File: src/rtl/piezo_keyboard_tone_gen.sv
// piezo_keyboard_tone_gen: priority key-to-square-wave tone player with octave shift and 7-seg key display
// Ports:
//   clk        in   1       system clock, rising edge
//   resetn     in   1       asynchronous active-low reset
//   in         in   N_KEYS  active-high keys, asynchronous to clk (in[0] has highest priority)
//   octave     in   2       octave shift, effective half period = HALF[k] >> octave
//   piezo      out  1       square-wave tone
//   segment    out  7       {a,b,c,d,e,f,g} active-high, blank when idle
//   note_valid out  1       high while a tone is generated
// Optional feature: define PIEZO_SUSTAIN_EN to keep the last note sounding SUSTAIN_CYC clocks after release.
module piezo_keyboard_tone_gen #(
    parameter int CLK_HZ      = 1_000_000,
    parameter int N_KEYS      = 8,
    parameter int SUSTAIN_CYC = 250_000
) (
    input  logic              clk,
    input  logic              resetn,
    input  logic [N_KEYS-1:0] in,
    input  logic [1:0]        octave,
    output logic              piezo,
    output logic [6:0]        segment,
    output logic              note_valid
);
    localparam int F_CHZ [8] = '{26163, 29366, 32963, 34923, 39200, 44000, 49388, 52325};

    function automatic int half_c(input int k);
        return int'((64'(CLK_HZ) * 64'd50) / 64'(F_CHZ[k]));
    endfunction

    localparam int CW = $clog2(half_c(0) + 1);
    localparam logic [CW-1:0] HALF [8] = '{CW'(half_c(0)), CW'(half_c(1)), CW'(half_c(2)), CW'(half_c(3)),
                                           CW'(half_c(4)), CW'(half_c(5)), CW'(half_c(6)), CW'(half_c(7))};
    localparam logic [6:0] SEG [8] = '{7'b0110000, 7'b1101101, 7'b1111001, 7'b0110011,
                                       7'b1011011, 7'b1011111, 7'b1110000, 7'b1111111};

    if (N_KEYS < 1 || N_KEYS > 8 || SUSTAIN_CYC < 1) begin : g_bad_param
        $error("piezo_keyboard_tone_gen: N_KEYS must be 1..8 and SUSTAIN_CYC >= 1");
    end

`ifdef PIEZO_SUSTAIN_EN
    typedef enum logic [1:0] {S_IDLE, S_PLAY, S_SUSTAIN} state_t;
    localparam state_t S_REL = S_SUSTAIN;
    localparam int SW = $clog2(SUSTAIN_CYC + 1);
    logic [SW-1:0] r_sus;
`else
    typedef enum logic [1:0] {S_IDLE, S_PLAY} state_t;
    localparam state_t S_REL = S_IDLE;
`endif

    logic [N_KEYS-1:0] r_sync1, r_sync2;
    logic [1:0]        r_oct;
    state_t            r_state, w_state_nxt;
    logic [2:0]        r_key, w_key, w_key_nxt;
    logic              w_any, w_restart;
    logic [CW-1:0]     r_cnt, r_half;
    logic              r_piezo;

    // Lowest-indexed active key wins.
    always_comb begin
        w_key = '0;
        for (int i = N_KEYS - 1; i >= 0; i--)
            if (r_sync2[i]) w_key = 3'(i);
        w_any = |r_sync2;
    end

    always_comb begin
        w_state_nxt = r_state;
        w_key_nxt   = r_key;
        w_restart   = 1'b0;
        case (r_state)
            S_IDLE: if (w_any) begin
                w_state_nxt = S_PLAY;
                w_key_nxt   = w_key;
                w_restart   = 1'b1;
            end
            S_PLAY: if (!w_any) begin
                w_state_nxt = S_REL;
            end else if (w_key != r_key) begin
                w_key_nxt = w_key;
                w_restart = 1'b1;
            end
`ifdef PIEZO_SUSTAIN_EN
            // Any press restarts the phase, even for the key that is sustaining.
            S_SUSTAIN: if (w_any) begin
                w_state_nxt = S_PLAY;
                w_key_nxt   = w_key;
                w_restart   = 1'b1;
            end else if (r_sus == SW'(SUSTAIN_CYC - 1)) begin
                w_state_nxt = S_IDLE;
            end
`endif
            default: w_state_nxt = S_IDLE;
        endcase
        note_valid = r_state != S_IDLE;
        segment    = note_valid ? SEG[r_key] : 7'b0000000;
        piezo      = r_piezo;
    end

    always_ff @(posedge clk or negedge resetn) begin
        if (!resetn) begin
            r_sync1 <= '0;
            r_sync2 <= '0;
            r_oct   <= '0;
            r_state <= S_IDLE;
            r_key   <= '0;
        end else begin
            r_sync1 <= in;
            r_sync2 <= r_sync1;
            r_oct   <= octave;
            r_state <= w_state_nxt;
            r_key   <= w_key_nxt;
        end
    end

`ifdef PIEZO_SUSTAIN_EN
    always_ff @(posedge clk or negedge resetn) begin
        if (!resetn) r_sus <= '0;
        else         r_sus <= (r_state == S_SUSTAIN) ? r_sus + SW'(1) : '0;
    end
`endif

    // The half period is latched only on a restart or a wrap, so an octave change
    // never shortens the half period already in progress.
    always_ff @(posedge clk or negedge resetn) begin
        if (!resetn) begin
            r_cnt   <= '0;
            r_half  <= HALF[0];
            r_piezo <= 1'b0;
        end else if (w_state_nxt == S_IDLE) begin
            r_cnt   <= '0;
            r_piezo <= 1'b0;
        end else if (w_restart) begin
            r_cnt   <= '0;
            r_piezo <= 1'b0;
            r_half  <= HALF[w_key] >> r_oct;
        end else if (r_cnt >= r_half - CW'(1)) begin
            r_cnt   <= '0;
            r_piezo <= ~r_piezo;
            r_half  <= HALF[r_key] >> r_oct;
        end else begin
            r_cnt <= r_cnt + CW'(1);
        end
    end
endmodule

File: config.mk
export PLATFORM = asap7
export DESIGN_NAME = piezo_keyboard_tone_gen
export DESIGN_NICKNAME = d
export VERILOG_FILES = /design/src/rtl/piezo_keyboard_tone_gen.sv
export SDC_FILE = /design/constraint.sdc
export NUM_CORES = 1
export LEC_CHECK = 0
export ABC_AREA = 1
export BUFFER_PORTS_ARGS = -buffer_cell BUFx4_ASAP7_75t_R
export CORE_UTILIZATION = 60
export CORNER = TC
export DETAILED_ROUTE_END_ITERATION = 7
export PLACE_DENSITY = 0.8
export RECOVER_POWER = 100
export SLEW_MARGIN = 20
export SYNTH_ARGS = -nofsm -noshare
export SYNTH_HDL_FRONTEND = slang
export SYNTH_SLANG_ARGS = --single-unit
File: constraint.sdc
# times in ps, capacitances in fF
create_clock -name clk -period 450 [get_ports clk]
set_clock_uncertainty 5 [all_clocks]
set_input_delay 45 -clock clk [delete_from_list [all_inputs] [get_ports clk]]
set_output_delay 45 -clock clk [all_outputs]
set_load 5 [all_outputs]
File: asap7_excerpts/config.mk
# From asap7/config.mk (excerpt)
# A value set with ?= is a default, which the design's own settings replace.
export DONT_USE_CELLS          = *x1p*_ASAP7* *xp*_ASAP7*
export DONT_USE_CELLS          += SDF* ICG*
export PLACE_DENSITY ?= 0.60
export MIN_ROUTING_LAYER       ?= M2
export MIN_CLK_ROUTING_LAYER   ?= M4
export MAX_ROUTING_LAYER       ?= M7
File: asap7_excerpts/tech.lef
# From asap7/lef/asap7_tech_1x_201209.lef (excerpt)
LAYER M1
  TYPE ROUTING ;
  DIRECTION VERTICAL ;
  PITCH 0.036 ;
  WIDTH 0.018 ;
END M1
LAYER M2
  TYPE ROUTING ;
  DIRECTION HORIZONTAL ;
  WIDTH 0.018 ;
  PITCH 0.045 0.036 ;
END M2
LAYER M3
  TYPE ROUTING ;
  DIRECTION VERTICAL ;
  PITCH 0.036 ;
  WIDTH 0.018 ;
END M3
LAYER M4
  TYPE ROUTING ;
  DIRECTION HORIZONTAL ;
  PITCH 0.048 ;
  WIDTH 0.024 ;
END M4
LAYER M5
  TYPE ROUTING ;
  DIRECTION VERTICAL ;
  PITCH 0.048 ;
  WIDTH 0.024 ;
END M5
LAYER M6
  TYPE ROUTING ;
  DIRECTION HORIZONTAL ;
  PITCH 0.064 ;
  WIDTH 0.032 ;
END M6
LAYER M7
  TYPE ROUTING ;
  DIRECTION VERTICAL ;
  PITCH 0.064 ;
  WIDTH 0.032 ;
  TYPE ROUTING ;
  DIRECTION VERTICAL ;
END M7
# From asap7/lef/asap7sc7p5t_28_R_1x_220121a.lef (excerpt)
SITE asap7sc7p5t
  CLASS CORE ;
  SIZE 0.054 BY 0.270 ;
END asap7sc7p5t
File: asap7_excerpts/setRC.tcl
# From asap7/setRC.tcl (excerpt)
# Resistance in kohm and capacitance in fF, per um of wire. Final timing uses extracted values instead.
set_layer_rc -layer M2 -resistance 4.62311E-02 -capacitance 1.84542E-01
set_layer_rc -layer M3 -resistance 3.63251E-02 -capacitance 1.53955E-01
set_layer_rc -layer M4 -resistance 2.03083E-02 -capacitance 1.89434E-01
set_layer_rc -layer M5 -resistance 1.93005E-02 -capacitance 1.71593E-01
set_layer_rc -layer M6 -resistance 1.18619E-02 -capacitance 1.76146E-01
set_layer_rc -layer M7 -resistance 1.25311E-02 -capacitance 1.47030E-01
set_wire_rc -signal -resistance 3.23151E-02 -capacitance 1.73323E-01
set_wire_rc -clock -resistance 5.13971E-02 -capacitance 1.44549E-01
File: asap7_excerpts/cells.lib
/* An excerpt, not the whole library; the values are those that the flow read. It holds, for a
   selection of cell families, the type with the most instances after synthesis (run 1). Some cells
   of the worst setup path after synthesis (run 1) are included. Delay tables are given for some
   arcs of that path, cut to the rows and columns near its slews and loads. Of an arc's conditions,
   only those that set its delay on the path are kept. Units and nominal conditions, the same in
   each file, are given once. Everything else is left out. */
/* asap7/lib/NLDM/asap7sc7p5t_INVBUF_RVT_TT_nldm_220122.lib.gz */
library (asap7sc7p5t_INVBUF_RVT_TT_nldm_211120) {
  delay_model : table_lookup;
  capacitive_load_unit (1,ff);
  leakage_power_unit : "1pW";
  time_unit : "1ps";
  voltage_unit : "1V";
  nom_temperature : 25;
  nom_voltage : 0.7;
  operating_conditions (PVT_0P7V_25C) {
    process : 1;
    temperature : 25;
    voltage : 0.7;
  }
  cell (INVx1_ASAP7_75t_R) {
    area : 0.04374;
    leakage_power () {
      value : 51.1588;
    }
    pin (Y) {
      direction : output;
      function : "!A";
    }
    pin (A) {
      direction : input;
      capacitance : 0.619928;
      rise_capacitance : 0.619928;
      fall_capacitance : 0.619647;
    }
  }
}
/* asap7/lib/NLDM/asap7sc7p5t_SEQ_RVT_TT_nldm_220123.lib */
library (asap7sc7p5t_SEQ_RVT_TT_nldm_220123) {
  lu_table_template (delay_template_7x7) {
    variable_1 : input_net_transition;
    variable_2 : total_output_net_capacitance;
  }
  cell (DFFASRHQNx1_ASAP7_75t_R) {
    area : 0.37908;
    leakage_power () {
      value : 288.555;
    }
    pin (QN) {
      direction : output;
      function : "IQN";
      timing () {
        related_pin : "CLK";
        timing_sense : non_unate;
        timing_type : rising_edge;
        cell_fall (delay_template_7x7) {
          index_1 ("5, 10");
          index_2 ("0.72, 1.44, 2.88, 5.76");
          values ( \
            "52.3163, 58.133, 67.2161, 80.6453", \
            "54.0278, 59.8579, 68.9454, 82.3745" \
          );
        }
      }
    }
    pin (CLK) {
      direction : input;
      capacitance : 0.462899;
      rise_capacitance : 0.462899;
      fall_capacitance : 0.461096;
    }
    pin (D) {
      direction : input;
      capacitance : 0.561679;
      rise_capacitance : 0.561679;
      fall_capacitance : 0.558755;
    }
    pin (RESETN) {
      direction : input;
      capacitance : 0.73979;
      rise_capacitance : 0.73979;
      fall_capacitance : 0.737324;
    }
    pin (SETN) {
      direction : input;
      capacitance : 1.07945;
      rise_capacitance : 1.07724;
      fall_capacitance : 1.07945;
    }
    ff (IQN,IQNN) {
      clear : "!SETN";
      clocked_on : "CLK";
      next_state : "!D";
      preset : "!RESETN";
    }
  }
}
/* asap7/lib/NLDM/asap7sc7p5t_SIMPLE_RVT_TT_nldm_211120.lib.gz */
library (asap7sc7p5t_SIMPLE_RVT_TT_nldm_211120) {
  lu_table_template (delay_template_7x7_x1) {
    variable_1 : input_net_transition;
    variable_2 : total_output_net_capacitance;
  }
  cell (AND3x4_ASAP7_75t_R) {
    area : 0.20412;
    pin (Y) {
      direction : output;
      function : "(A * B * C)";
      timing () {
        related_pin : "A";
        timing_sense : positive_unate;
        timing_type : combinational;
        cell_rise (delay_template_7x7_x1) {
          index_1 ("5, 10, 20, 40");
          index_2 ("2.88, 5.76");
          values ( \
            "25.2975, 29.5242", \
            "26.796, 30.8637", \
            "29.6881, 33.8923", \
            "35.2086, 39.3627" \
          );
        }
      }
    }
    pin (A) {
      direction : input;
      capacitance : 0.994911;
      rise_capacitance : 0.993495;
      fall_capacitance : 0.994911;
    }
    pin (B) {
      direction : input;
      capacitance : 0.952843;
      rise_capacitance : 0.952843;
      fall_capacitance : 0.916372;
    }
    pin (C) {
      direction : input;
      capacitance : 0.984791;
      rise_capacitance : 0.984791;
      fall_capacitance : 0.947261;
    }
  }
  cell (NAND2x1_ASAP7_75t_R) {
    area : 0.08748;
    leakage_power () {
      value : 91.2355;
    }
    pin (Y) {
      direction : output;
      function : "(!A) + (!B)";
    }
    pin (A) {
      direction : input;
      capacitance : 0.990183;
      rise_capacitance : 0.990183;
      fall_capacitance : 0.953971;
    }
    pin (B) {
      direction : input;
      capacitance : 0.990331;
      rise_capacitance : 0.988843;
      fall_capacitance : 0.990331;
    }
  }
  cell (NAND2x2_ASAP7_75t_R) {
    area : 0.1458;
    pin (Y) {
      direction : output;
      function : "(!A) + (!B)";
      timing () {
        related_pin : "B";
        timing_sense : negative_unate;
        timing_type : combinational;
        cell_rise (delay_template_7x7_x1) {
          index_1 ("10, 20, 40");
          index_2 ("1.44, 2.88");
          values ( \
            "10.295, 13.3457", \
            "13.4508, 16.9193", \
            "17.9853, 22.6464" \
          );
        }
      }
    }
    pin (A) {
      direction : input;
      capacitance : 1.92205;
      rise_capacitance : 1.92205;
      fall_capacitance : 1.84754;
    }
    pin (B) {
      direction : input;
      capacitance : 2.03952;
      rise_capacitance : 2.03814;
      fall_capacitance : 2.03952;
    }
  }
  cell (NOR2x2_ASAP7_75t_R) {
    area : 0.1458;
    pin (Y) {
      direction : output;
      function : "(!A * !B)";
      timing () {
        related_pin : "B";
        timing_sense : negative_unate;
        timing_type : combinational;
        cell_fall (delay_template_7x7_x1) {
          index_1 ("20, 40");
          index_2 ("2.88, 5.76");
          values ( \
            "14.945, 20.0166", \
            "19.7415, 26.3428" \
          );
        }
      }
    }
    pin (A) {
      direction : input;
      capacitance : 1.93079;
      rise_capacitance : 1.86264;
      fall_capacitance : 1.93079;
    }
    pin (B) {
      direction : input;
      capacitance : 2.05083;
      rise_capacitance : 2.05083;
      fall_capacitance : 2.04352;
    }
  }
  cell (XOR2x2_ASAP7_75t_R) {
    area : 0.16038;
    pin (Y) {
      direction : output;
      function : "(A * !B) + (!A * B)";
      timing () {
        related_pin : "A";
        timing_sense : positive_unate;
        timing_type : combinational;
        when : "!B";
        cell_fall (delay_template_7x7_x1) {
          index_1 ("10, 20");
          index_2 ("1.44, 2.88, 5.76");
          values ( \
            "27.5639, 31.1877, 37.0978", \
            "30.7629, 34.3756, 40.287" \
          );
        }
      }
    }
    pin (A) {
      direction : input;
      capacitance : 0.920837;
      rise_capacitance : 0.839147;
      fall_capacitance : 0.920837;
    }
    pin (B) {
      direction : input;
      capacitance : 0.972031;
      rise_capacitance : 0.972031;
      fall_capacitance : 0.964337;
    }
  }
}
# [Use of the excerpt's cells after synthesis (run 1)]
[synth_cell_usage] cell_type="INVx1" count=63 area_um2=2.756
[synth_cell_usage] cell_type="NAND2x1" count=47 area_um2=4.112
[synth_cell_usage] cell_type="DFFASRHQNx1" count=45 area_um2=17.059
[synth_cell_usage] cell_type="NAND2x2" count=16 area_um2=2.333
[synth_cell_usage] cell_type="XOR2x2" count=11 area_um2=1.764
[synth_cell_usage] cell_type="AND3x4" count=6 area_um2=1.225
[synth_cell_usage] cell_type="NOR2x2" count=6 area_um2=0.875
[synth_cell_usage] cell_type="other types (26)" count=216 area_um2=23.707
[synth_cell_usage] cell_type="all cells" count=410 area_um2=53.829

# [Cell delays on the worst setup path before layout (run 1)]
# Ideal clock, no wire load.
[synth_path_start] kind="reg-to-reg" launch_clk_at_ps=0.0
[synth_path_arcs] cell_type="DFFASRHQNx1" pins="CLK -> QN" edges="rise -> fall" in_slew_ps=0.0 load_cap_fF=2.87 arc_delay_ps=65.4 t_out_ps=65.4
[synth_path_arcs] cell_type="NAND2x2" pins="A -> Y" edges="fall -> rise" in_slew_ps=38.1 load_cap_fF=6.64 arc_delay_ps=33.1 t_out_ps=98.6
[synth_path_arcs] cell_type="INVx3" pins="A -> Y" edges="rise -> fall" in_slew_ps=40.6 load_cap_fF=2.94 arc_delay_ps=14.7 t_out_ps=113.3
[synth_path_arcs] cell_type="NAND2x2" pins="A -> Y" edges="fall -> rise" in_slew_ps=16.0 load_cap_fF=6.57 arc_delay_ps=24.7 t_out_ps=138.0
[synth_path_arcs] cell_type="NOR2x2" pins="B -> Y" edges="rise -> fall" in_slew_ps=36.3 load_cap_fF=3.89 arc_delay_ps=21.1 t_out_ps=159.0
[synth_path_arcs] cell_type="NAND2x2" pins="B -> Y" edges="fall -> rise" in_slew_ps=22.7 load_cap_fF=2.28 arc_delay_ps=16.2 t_out_ps=175.2
[synth_path_arcs] cell_type="NAND2x1" pins="B -> Y" edges="rise -> fall" in_slew_ps=24.6 load_cap_fF=1.84 arc_delay_ps=15.4 t_out_ps=190.6
[synth_path_arcs] cell_type="XOR2x2" pins="A -> Y" edges="fall -> fall" in_slew_ps=18.4 load_cap_fF=1.85 arc_delay_ps=31.3 t_out_ps=221.9
[synth_path_arcs] cell_type="NAND2x2" pins="A -> Y" edges="fall -> rise" in_slew_ps=13.7 load_cap_fF=3.26 arc_delay_ps=17.2 t_out_ps=239.0
[synth_path_arcs] cell_type="NOR2x1" pins="B -> Y" edges="rise -> fall" in_slew_ps=21.8 load_cap_fF=0.99 arc_delay_ps=13.2 t_out_ps=252.2
[synth_path_arcs] cell_type="NAND2x1" pins="B -> Y" edges="fall -> rise" in_slew_ps=16.2 load_cap_fF=1.65 arc_delay_ps=16.3 t_out_ps=268.5
[synth_path_arcs] cell_type="AND3x2" pins="B -> Y" edges="rise -> rise" in_slew_ps=21.8 load_cap_fF=2.97 arc_delay_ps=36.2 t_out_ps=304.7
[synth_path_arcs] cell_type="BUFx6f" pins="A -> Y" edges="rise -> rise" in_slew_ps=21.5 load_cap_fF=10.16 arc_delay_ps=25.8 t_out_ps=330.5
[synth_path_arcs] cell_type="AND3x4" pins="A -> Y" edges="rise -> rise" in_slew_ps=19.3 load_cap_fF=0.56 arc_delay_ps=26.1 t_out_ps=356.6
[synth_path_end] t_arrival_ps=356.6 required_ps=426.0 setup_slack_ps=69.4

==> flow_summary.ini, run 1 <==
[detailed_routing]
num_vias = 3581
avgViaCountPerCell = 6.34
routedWlPerCell_um = 1.62
drt_drc_violations_left = 0
detail_route.first_pass.iterations = 3
totalWireLength_um = 913
ant_nets = 0
first_iter_violations = 115

[global_routing]
grt_pass1_vias = 3384
grt_remaining_overflow = 0
grt_first_pass_wirelength_um = 1530
grt_use_total = 0.0868
grt_max_degree = 46

[sta]
post-route-period-util = 0.941
timing.max_slew.rel_slack = 0.325
grt_setup_unrepaired = no
pins_over_their_slew_limit = 0
timing.fmax_ghz = 2.36
final-setup-viol-count = 0
finalHoldViolCount = 0
worst-slew-pin-transition_ps = 216
tns_ps = 0
final_critical_delay_including_setup_and_external_delays_ps = 424

[critical_path]
worst_setup_path_end_kind = flip-flop
arrival_ps = 460
worstPathMaxFanout = 10
crit_type = reg -> reg
required_worst_endpoint_ps = 486
crit_path_start_kind = flip-flop

[yosys]
post_synth_fa_ha_maj_area_fraction = 0
netlist_instances = 410
ys_dominant_reg_cell = DFFASRHQNx1_ASAP7_75t_R
avgSynthCellArea_um2 = 0.131
synth_top_area_frac = 0.317
yosys.area_share.xor_xnor = 0.0360
biggest_area_contributors_in_the_synthesized_netlist = DFFASRHQNx1_ASAP7_75t_R 32%, OAI21x1_ASAP7_75t_R 9.1%, AOI21x1_ASAP7_75t_R 8.2%, NAND2x1_ASAP7_75t_R 7.6%, NOR2x1_ASAP7_75t_R 5.4%
synthesis.area_um2 = 53.8
synth_compound_area_frac = 0.228
synth.most_common_cell = INVx1_ASAP7_75t_R
synth_seq_cells = 45
yosys.cell_types.count = 33
seq_area_frac_synth = 0.317
synth_area_leader_cell = DFFASRHQNx1_ASAP7_75t_R
dominant_combinational_cell_family_by_area_after_synthesis = simple AND/OR/NAND/NOR gates
synth_async_sr_flop_share = 1.00
synthTopCellsByCount = 63 x INVx1_ASAP7_75t_R, 47 x NAND2x1_ASAP7_75t_R, 45 x DFFASRHQNx1_ASAP7_75t_R
yosys.area_share.simple = 0.330
yosysWarningCount = 1

[cts]
htree_num_levels = 2
clk_pin_slew_ps = 52
cts_buf_count = 5
cts.repair_timing.setup_buffer_count = 0
cts.root.buffer_cell = BUFx2_ASAP7_75t_R
clock_tree_from_tritoncts = done
clk-insertion-delay-late_ps = 61
cts_buffer_depth = 2
cts.sink_count = 45

[finish]
antenna-diode-count = 0
final_net_count = 508
final_layout_size_suffix_gt1_frac = 0.264
fillerInstances = 464
synth_to_final_area_change_pct = 13.5
post_route_design_area_um2 = 61.1

[power_and_ir_drop]
max-vdd-ir-drop_mv = 2.55
power_leakage_nw = 42.6
power_density_nw_per_um2 = 6420

[flow_run]
max_cap_viol_count = 0

[place]
dp_hpwl_um = 709
place_area_um2 = 58.7
io_buffer_count = 20
gp_routability_congestion = 0.558

[floorplan]
i_o_pin_count = 21
num_rows = 34
starting_density = 0.624
die_height_um = 11.5
die_area_um2 = 132
die_width_um = 11.5
design.core.area_um2 = 86.3

[status]
status = complete, no violations

[worst_hold_path]
worst_min_delay_path_category = in -> reg
-- worst max-delay path, stage by stage (launching register included) --
cell	delay, ps
DFFASRHQNx1_ASAP7_75t_R	83
NAND2x2_ASAP7_75t_R	36
INVx3_ASAP7_75t_R	16
NAND2x2_ASAP7_75t_R	26
NOR2x2_ASAP7_75t_R	22
NAND2x2_ASAP7_75t_R	17
NAND2x1_ASAP7_75t_R	16
XOR2x2_ASAP7_75t_R	32
NAND2x2_ASAP7_75t_R	18
NOR2x1_ASAP7_75t_R	14
NAND2x1_ASAP7_75t_R	17
AOI21x1_ASAP7_75t_R	12
BUFx2_ASAP7_75t_R	41
OR2x2_ASAP7_75t_R	35
OAI21x1_ASAP7_75t_R	8
-- metal layers --
metal,wire length (µm),track usage,vias up
M1,-,-,1427
M2,306,0.181,1991
M3,530,0.203,144
M4,62,0.0177,19
M5,14,0.0146,0
M6,0,0,0
M7,0,0,-
-- registers in the layout, summed over array words and instances, names as in the netlist --
signal and count:
r_oct 2, r_state 1, r_sync2 8, r_sync1 8, piezo 1, r_half 11, r_cnt 11, r_key 3
-- stage by stage --
step	worst slack [ps]	power, mW	utilization	hold WS (ps)	instances
after floorplan	69.5	0.307	-	13.3	454
after global placement	42.1	0.326	0.681	41.7	536
after CTS	29.9	0.394	0.709	8.37	565
after global routing	11.0	0.406	0.708	6.46	565
after detailed placement	38.1	0.328	0.681	42.2	536
final	26.3	0.392	0.708	11.8	565
-- path summary, 6_finish.rpt --
kind,depth (start not counted),to,start,slack (ps)
max,14,r_half[5],r_half[1],26
min,3,r_sync1[0],in[0],12
max reg2reg,14,r_half[5],r_half[1],26
min reg2reg,1,r_sync2[6],r_sync1[6],41
max in group asynchronous,2,r_half[1],resetn,324
min in group asynchronous,2,r_oct[0],resetn,29
-- cell usage in the layout, fill, tap and decap left out, types with 6 or more instances in the layout --
master | netlist | routed
INVx1_ASAP7_75t_R | 63 | 63
NAND2x1_ASAP7_75t_R | 47 | 47
DFFASRHQNx1_ASAP7_75t_R | 45 | 45
TIEHIx1_ASAP7_75t_R | 1 | 45
OAI21x1_ASAP7_75t_R | 42 | 42
AOI21x1_ASAP7_75t_R | 38 | 38
NOR2x1_ASAP7_75t_R | 33 | 34
BUFx2_ASAP7_75t_R | 6 | 28
BUFx4_ASAP7_75t_R | 0 | 19
AND2x2_ASAP7_75t_R | 18 | 18
AO21x1_ASAP7_75t_R | 17 | 17
NAND2x2_ASAP7_75t_R | 16 | 16
NAND3x1_ASAP7_75t_R | 13 | 13
XOR2x2_ASAP7_75t_R | 11 | 11
OA21x2_ASAP7_75t_R | 9 | 9
AND3x1_ASAP7_75t_R | 7 | 7
AND3x4_ASAP7_75t_R | 6 | 6
-- power by group --
group	switching (mW)	internal [mW]
Sequential	0.0201	0.111
Clock	0.0481	0.0171
Combinational	0.121	0.0755
Total	0.189	0.203
-- cells by family after synthesis --
group | Yosys count
simple gates | 161
xor+xnor | 12
other cells | 1
buf+inv | 81
compound gates | 110
flops | 45
-- cell type report --
class / count / area, µm² / share of cell area
clock buffer: 5 / 0.365 / 0.00597
clock inverter: 3 / 0.583 / 0.00955
sequential: 45 / 17.1 / 0.279
multi-input combinational: 283 / 31.9 / 0.523
tie: 45 / 1.97 / 0.0322
inverter: 69 / 3.13 / 0.0513
timing repair buffer: 47 / 4.05 / 0.0664
tap: 68 / 1.98 / 0.0325
-- timing repair --
item,in CTS,in global routing
hold buffers,21,0
hold endpoints to repair,46,0
resized for setup,0,0
Note: power is estimated with default switching activity, not from simulation.
==> run 2: changes to the inputs <==
- ABC_CLOCK_PERIOD_IN_PS: default -> 450
- RECOVER_POWER: 100 -> default
==> flow_summary.ini, run 2 (synthesis gave the netlist of run 1 again) <==
[status]
status = complete, no violations

[finish]
final_common_cell = INVx1_ASAP7_75t_R
most_used_cells_in_the_layout_excluding_fill_and_tap_cells = 63 x INVx1_ASAP7_75t_R, 47 x NAND2x1_ASAP7_75t_R, 45 x DFFASRHQNx1_ASAP7_75t_R, 45 x TIEHIx1_ASAP7_75t_R, 42 x OAI21x1_ASAP7_75t_R
final_net_count = 508
final_layout_size_suffix_gt1_frac = 0.266
biggestRegsByFlops = r_cnt (11), r_half (11)
area_occupied_by_multi_input_gates_um2 = 32.0
antenna-diode-count = 0
synth_to_final_area_change_pct = 13.7
seq_area_um2 = 17.1
fillerInstances = 463

[global_routing]
grt_use_total = 0.0868
m2_usage = 0.181
grt_max_degree = 46
grt_busiest_layer = M3
grt_pass1_vias = 3384
grtUsagem3 = 0.203
grt_remaining_overflow = 0
grt_first_pass_wirelength_um = 1530
use_m4 = 0.0177

[cts]
cts_buffer_depth = 2
cts.repair_timing.setup_buffer_count = 0
clock_tree_from_tritoncts = done
cts.root.buffer_cell = BUFx2_ASAP7_75t_R
clk_pin_slew_ps = 51
cts_buf_count = 5
cts.sink_count = 45
htree_num_levels = 2
clk-insertion-delay-late_ps = 61

[floorplan]
starting_density = 0.624
i_o_pin_count = 21
die_height_um = 11.5
design.core.area_um2 = 86.3
die_area_um2 = 132
num_rows = 34
die_width_um = 11.5

[critical_path]
crit_path_start_kind = flip-flop
arrival_ps = 461
r2r_slack_ps = 29
r2r_start = r_half[1]
critPathLaunch = r_half[1]
required_worst_endpoint_ps = 490
crit_type = reg -> reg
worst_setup_path_end_kind = flip-flop
worstPathMaxFanout = 13
crit_end = r_cnt[7]
endpoint_of_the_worst_slack_reg_to_reg_timing_path = r_cnt[7]
depth_of_the_worst_register_to_register_path = 12

[detailed_routing]
totalWireLength_um = 913
detail_route.first_pass.iterations = 3
num_vias = 3552
ant_nets = 0
first_iter_violations = 110
drt_drc_violations_left = 0
avgViaCountPerCell = 6.29
routedWlPerCell_um = 1.62

[sta]
final_critical_delay_including_setup_and_external_delays_ps = 421
pins_over_their_slew_limit = 0
post-route-period-util = 0.935
finalHoldViolCount = 0
fin_hold_ws_ps = 6.57
final-setup-viol-count = 0
timing.fmax_ghz = 2.38
timing.max_slew.rel_slack = 0.591
grt_setup_unrepaired = no
worst-slew-pin-transition_ps = 131
tns_ps = 0

[place]
gp_routability_congestion = 0.558
io_buffer_count = 20
dp_hpwl_um = 709

[power_and_ir_drop]
power_density_nw_per_um2 = 6420
power.share.sequential = 0.332
net_switching_power_figure_mw = 0.189
internal_power_mw = 0.204
power.switching_fraction = 0.481
power_leakage_nw = 42.7
comb_power_share = 0.502
max-vdd-ir-drop_mv = 2.55
power.share.clock = 0.166

[worst_hold_path]
worst_min_delay_path_category = in -> async

[flow_run]
max_cap_viol_count = 0
[run 2: power by group through the flow]
stage               sequential, mW  clock (mW)  combinational (mW)
floorplan                    0.130           0               0.177
finish                       0.131      0.0651               0.197
global placement             0.134           0               0.192
global route                 0.132      0.0690               0.206
CTS                          0.131      0.0661               0.197
detailed placement           0.134           0               0.193
[run 2: per-stage QoR]
stage	setup slack, ps	instance area (µm²)	util	cells	power (mW)
6_report	29.1	61.2	0.709	565	0.393
5_1_grt	13.3	61.2	0.709	565	0.407
4_1_cts	29.9	61.2	0.709	565	0.394
3_5_place_dp	38.1	58.7	0.681	536	0.328
3_3_place_gp	42.1	58.7	0.681	536	0.326
2_1_floorplan	69.5	55.8	-	454	0.307
[run 2: how the worst min path moves through the flow]
stage,startpoint,endpoint,slack (ps),cells after the start
3_5_place_dp,r_sync1[7],r_sync2[7],42,1
5_1_grt,in[0],r_sync1[0],6,3
2_1_floorplan,resetn,r_half[0],13,0
3_3_place_gp,r_sync1[7],r_sync2[7],42,1
4_1_cts,resetn,r_oct[0],8,2
6_report,resetn,r_oct[0],7,2
[run 2: routing by layer]
metal,wire (µm),part of all wire,vias up
M2,306,0.34,1967
M5,13,0.014,0
M3,530,0.58,140
M7,0,0,-
M4,62,0.068,18
M1,-,-,1427
M6,0,0,0
[run 2: cell type report]
type	count	area share
inverters	69	0.0512
well taps	68	0.0324
tie cells	45	0.0322
clock buffers	5	0.00596
flip-flops and latches	45	0.279
repair buffers	47	0.0670
multi-input cells	283	0.523
clock inverters	3	0.00953
[run 2: worst max-delay path: stages (launching register included)]
cell and delay (ps):
DFFASRHQNx1_ASAP7_75t_R 83, NAND2x2_ASAP7_75t_R 36, INVx3_ASAP7_75t_R 15, NAND2x2_ASAP7_75t_R 26, NOR2x2_ASAP7_75t_R 22, NAND2x2_ASAP7_75t_R 17, NAND2x1_ASAP7_75t_R 16, XOR2x2_ASAP7_75t_R 32
NAND2x2_ASAP7_75t_R 18, NOR2x1_ASAP7_75t_R 14, NAND2x1_ASAP7_75t_R 17, AND3x2_ASAP7_75t_R 60, AND3x4_ASAP7_75t_R 38
[run 2: repair_timing]
action | CTS | global route
hold endpoints to repair | 46 | 0
resized for setup | 0 | 0
hold buffers | 21 | 0
==> run 3: changes to the inputs <==
- ABC_CLOCK_PERIOD_IN_PS: 450 -> 480
- clock period: 450 -> 480 ps (I/O delays scaled with it)
==> flow_summary.ini, run 3 (synthesis gave the netlist of run 1 again) <==
[critical_path]
r2r_slack_ps = 50
cp_cell_sequence = NAND2x2, INVx3, NAND2x2, NOR2x2, NAND2x2, NAND2x1, XOR2x2, NOR2x1, NAND2x1, NAND2x1, OAI21x1, AOI21x1, AOI21x1
crit_path_start_kind = flip-flop
worst_setup_path_end_kind = flip-flop
max_stage_delay_ps = 82
required_worst_endpoint_ps = 515
arrival_ps = 465
worstPathMaxFanout = 12
critical-path-slowest-cell = DFFASRHQNx1_ASAP7_75t_R
crit_type = reg -> reg

[detailed_routing]
detail_route.first_pass.iterations = 3
drt_drc_violations_left = 0
routedWlPerCell_um = 1.47
num_vias = 3480
totalWireLength_um = 826
ant_nets = 0
avgViaCountPerCell = 6.19
first_iter_violations = 36

[global_routing]
grt_busiest_layer = M3
m2_usage = 0.168
grt_max_degree = 46
grt_use_total = 0.0816
grtUsagem3 = 0.190
use_m4 = 0.0177
grt_first_pass_wirelength_um = 1440
grt_pass1_vias = 3296
grt_remaining_overflow = 0

[cts]
cts.root.buffer_cell = BUFx2_ASAP7_75t_R
cts_buf_count = 5
clock_tree_from_tritoncts = done
clk-insertion-delay-late_ps = 61
cts_buffer_depth = 2
cts.sink_count = 45
cts.repair_timing.setup_buffer_count = 0
clk_pin_slew_ps = 53
htree_num_levels = 2

[sta]
fin_hold_ws_ps = -0.515
grt_setup_unrepaired = no
timing.fmax_ghz = 2.33
final-setup-viol-count = 0
finalHoldViolCount = 2
worst-slew-pin-transition_ps = 153
final_critical_delay_including_setup_and_external_delays_ps = 430
timing.max_slew.rel_slack = 0.523
pins_over_their_slew_limit = 0
post-route-period-util = 0.896
tns_ps = 0

[floorplan]
die_area_um2 = 132
starting_density = 0.624
die_width_um = 11.5
num_rows = 34
die_height_um = 11.5
i_o_pin_count = 21
design.core.area_um2 = 86.3

[power_and_ir_drop]
max-vdd-ir-drop_mv = 2.03
power_leakage_nw = 42.4
power_density_nw_per_um2 = 5970

[finish]
post_route_design_area_um2 = 60.9
antenna-diode-count = 0
synth_to_final_area_change_pct = 13.2
final_net_count = 505
seq_area_um2 = 17.1
most_used_cells_in_the_layout_excluding_fill_and_tap_cells = 63 x INVx1_ASAP7_75t_R, 47 x NAND2x1_ASAP7_75t_R, 45 x DFFASRHQNx1_ASAP7_75t_R, 45 x TIEHIx1_ASAP7_75t_R, 42 x OAI21x1_ASAP7_75t_R
fillerInstances = 450
final_common_cell = INVx1_ASAP7_75t_R
biggestRegsByFlops = r_cnt (11), r_half (11)
final_layout_size_suffix_gt1_frac = 0.261
area_occupied_by_multi_input_gates_um2 = 32.0

[place]
place_area_um2 = 58.4
dp_hpwl_um = 670
gp_routability_congestion = 0.516
io_buffer_count = 20

[status]
status = complete, but fails checks
violations_in_the_final_reports = hold timing

[worst_hold_path]
worst_min_delay_path_category = in -> async

[flow_run]
max_cap_viol_count = 0
==> run 3: changes by cell type in the layout (fill, tap and decap cells not counted), sizes merged <==
cell / before / now
BUF: 52 / 49
==> run 3: path summary, 6_finish.rpt <==
check,startpoint,cells after the start,to
worst max-delay path,r_half[0],13,r_half[1]
worst min-delay path,resetn,2,r_key[2]
worst max register to register,r_half[0],13,r_half[1]
worst min register to register,r_sync1[5],1,r_sync2[5]
max in group asynchronous,resetn,2,r_half[8]
min in group clk,octave[0],3,r_oct[0]
==> run 3: worst max-delay path, delay by kind of cell, from the launching register on <==
kind,cells,cell delay [ps]
compound gates,3,115
xor+xnor,1,36
buf+inv,1,15
flops,1,82
simple gates,8,151
==> run 3: area by class of cell <==
type / count / area share
Multi-Input combinational cell: 283 / 0.525
Sequential cell: 45 / 0.280
Tie cell: 45 / 0.0323
Timing Repair Buffer: 44 / 0.0629
Tap cell: 68 / 0.0326
Clock inverter: 3 / 0.00957
Clock buffer: 5 / 0.00598
Inverter: 69 / 0.0515
==> run 3: metrics by stage <==
stage | util | cells | total power [mW] | setup slack (ps)
2_1_floorplan | - | 454 | 0.288 | 99.5
3_3_place_gp | 0.677 | 533 | 0.303 | 59.8
3_5_place_dp | 0.677 | 533 | 0.304 | 56.6
4_1_cts | 0.706 | 562 | 0.366 | 51.0
5_1_grt | 0.706 | 562 | 0.378 | 32.7
6_report | 0.706 | 562 | 0.364 | 50.0
==> run 3: timing repair <==
action,CTS,global route
resized for setup,0,0
hold buffers,21,0
endpoints found under the hold margin,37,0
endpoints found under the setup margin,0,0
==> run 3: layer usage <==
layer / wire, µm / share of wire
M7: 0 / 0
M6: 0 / 0
M5: 15 / 0.018
M4: 51 / 0.062
M3: 467 / 0.57
M2: 292 / 0.35
==> run 3: where the power goes <==
group | internal [mW] | total (mW) | switching, mW
combinational | 0.0704 | 0.181 | 0.111
clock | 0.0159 | 0.0602 | 0.0443
sequential | 0.104 | 0.122 | 0.0183
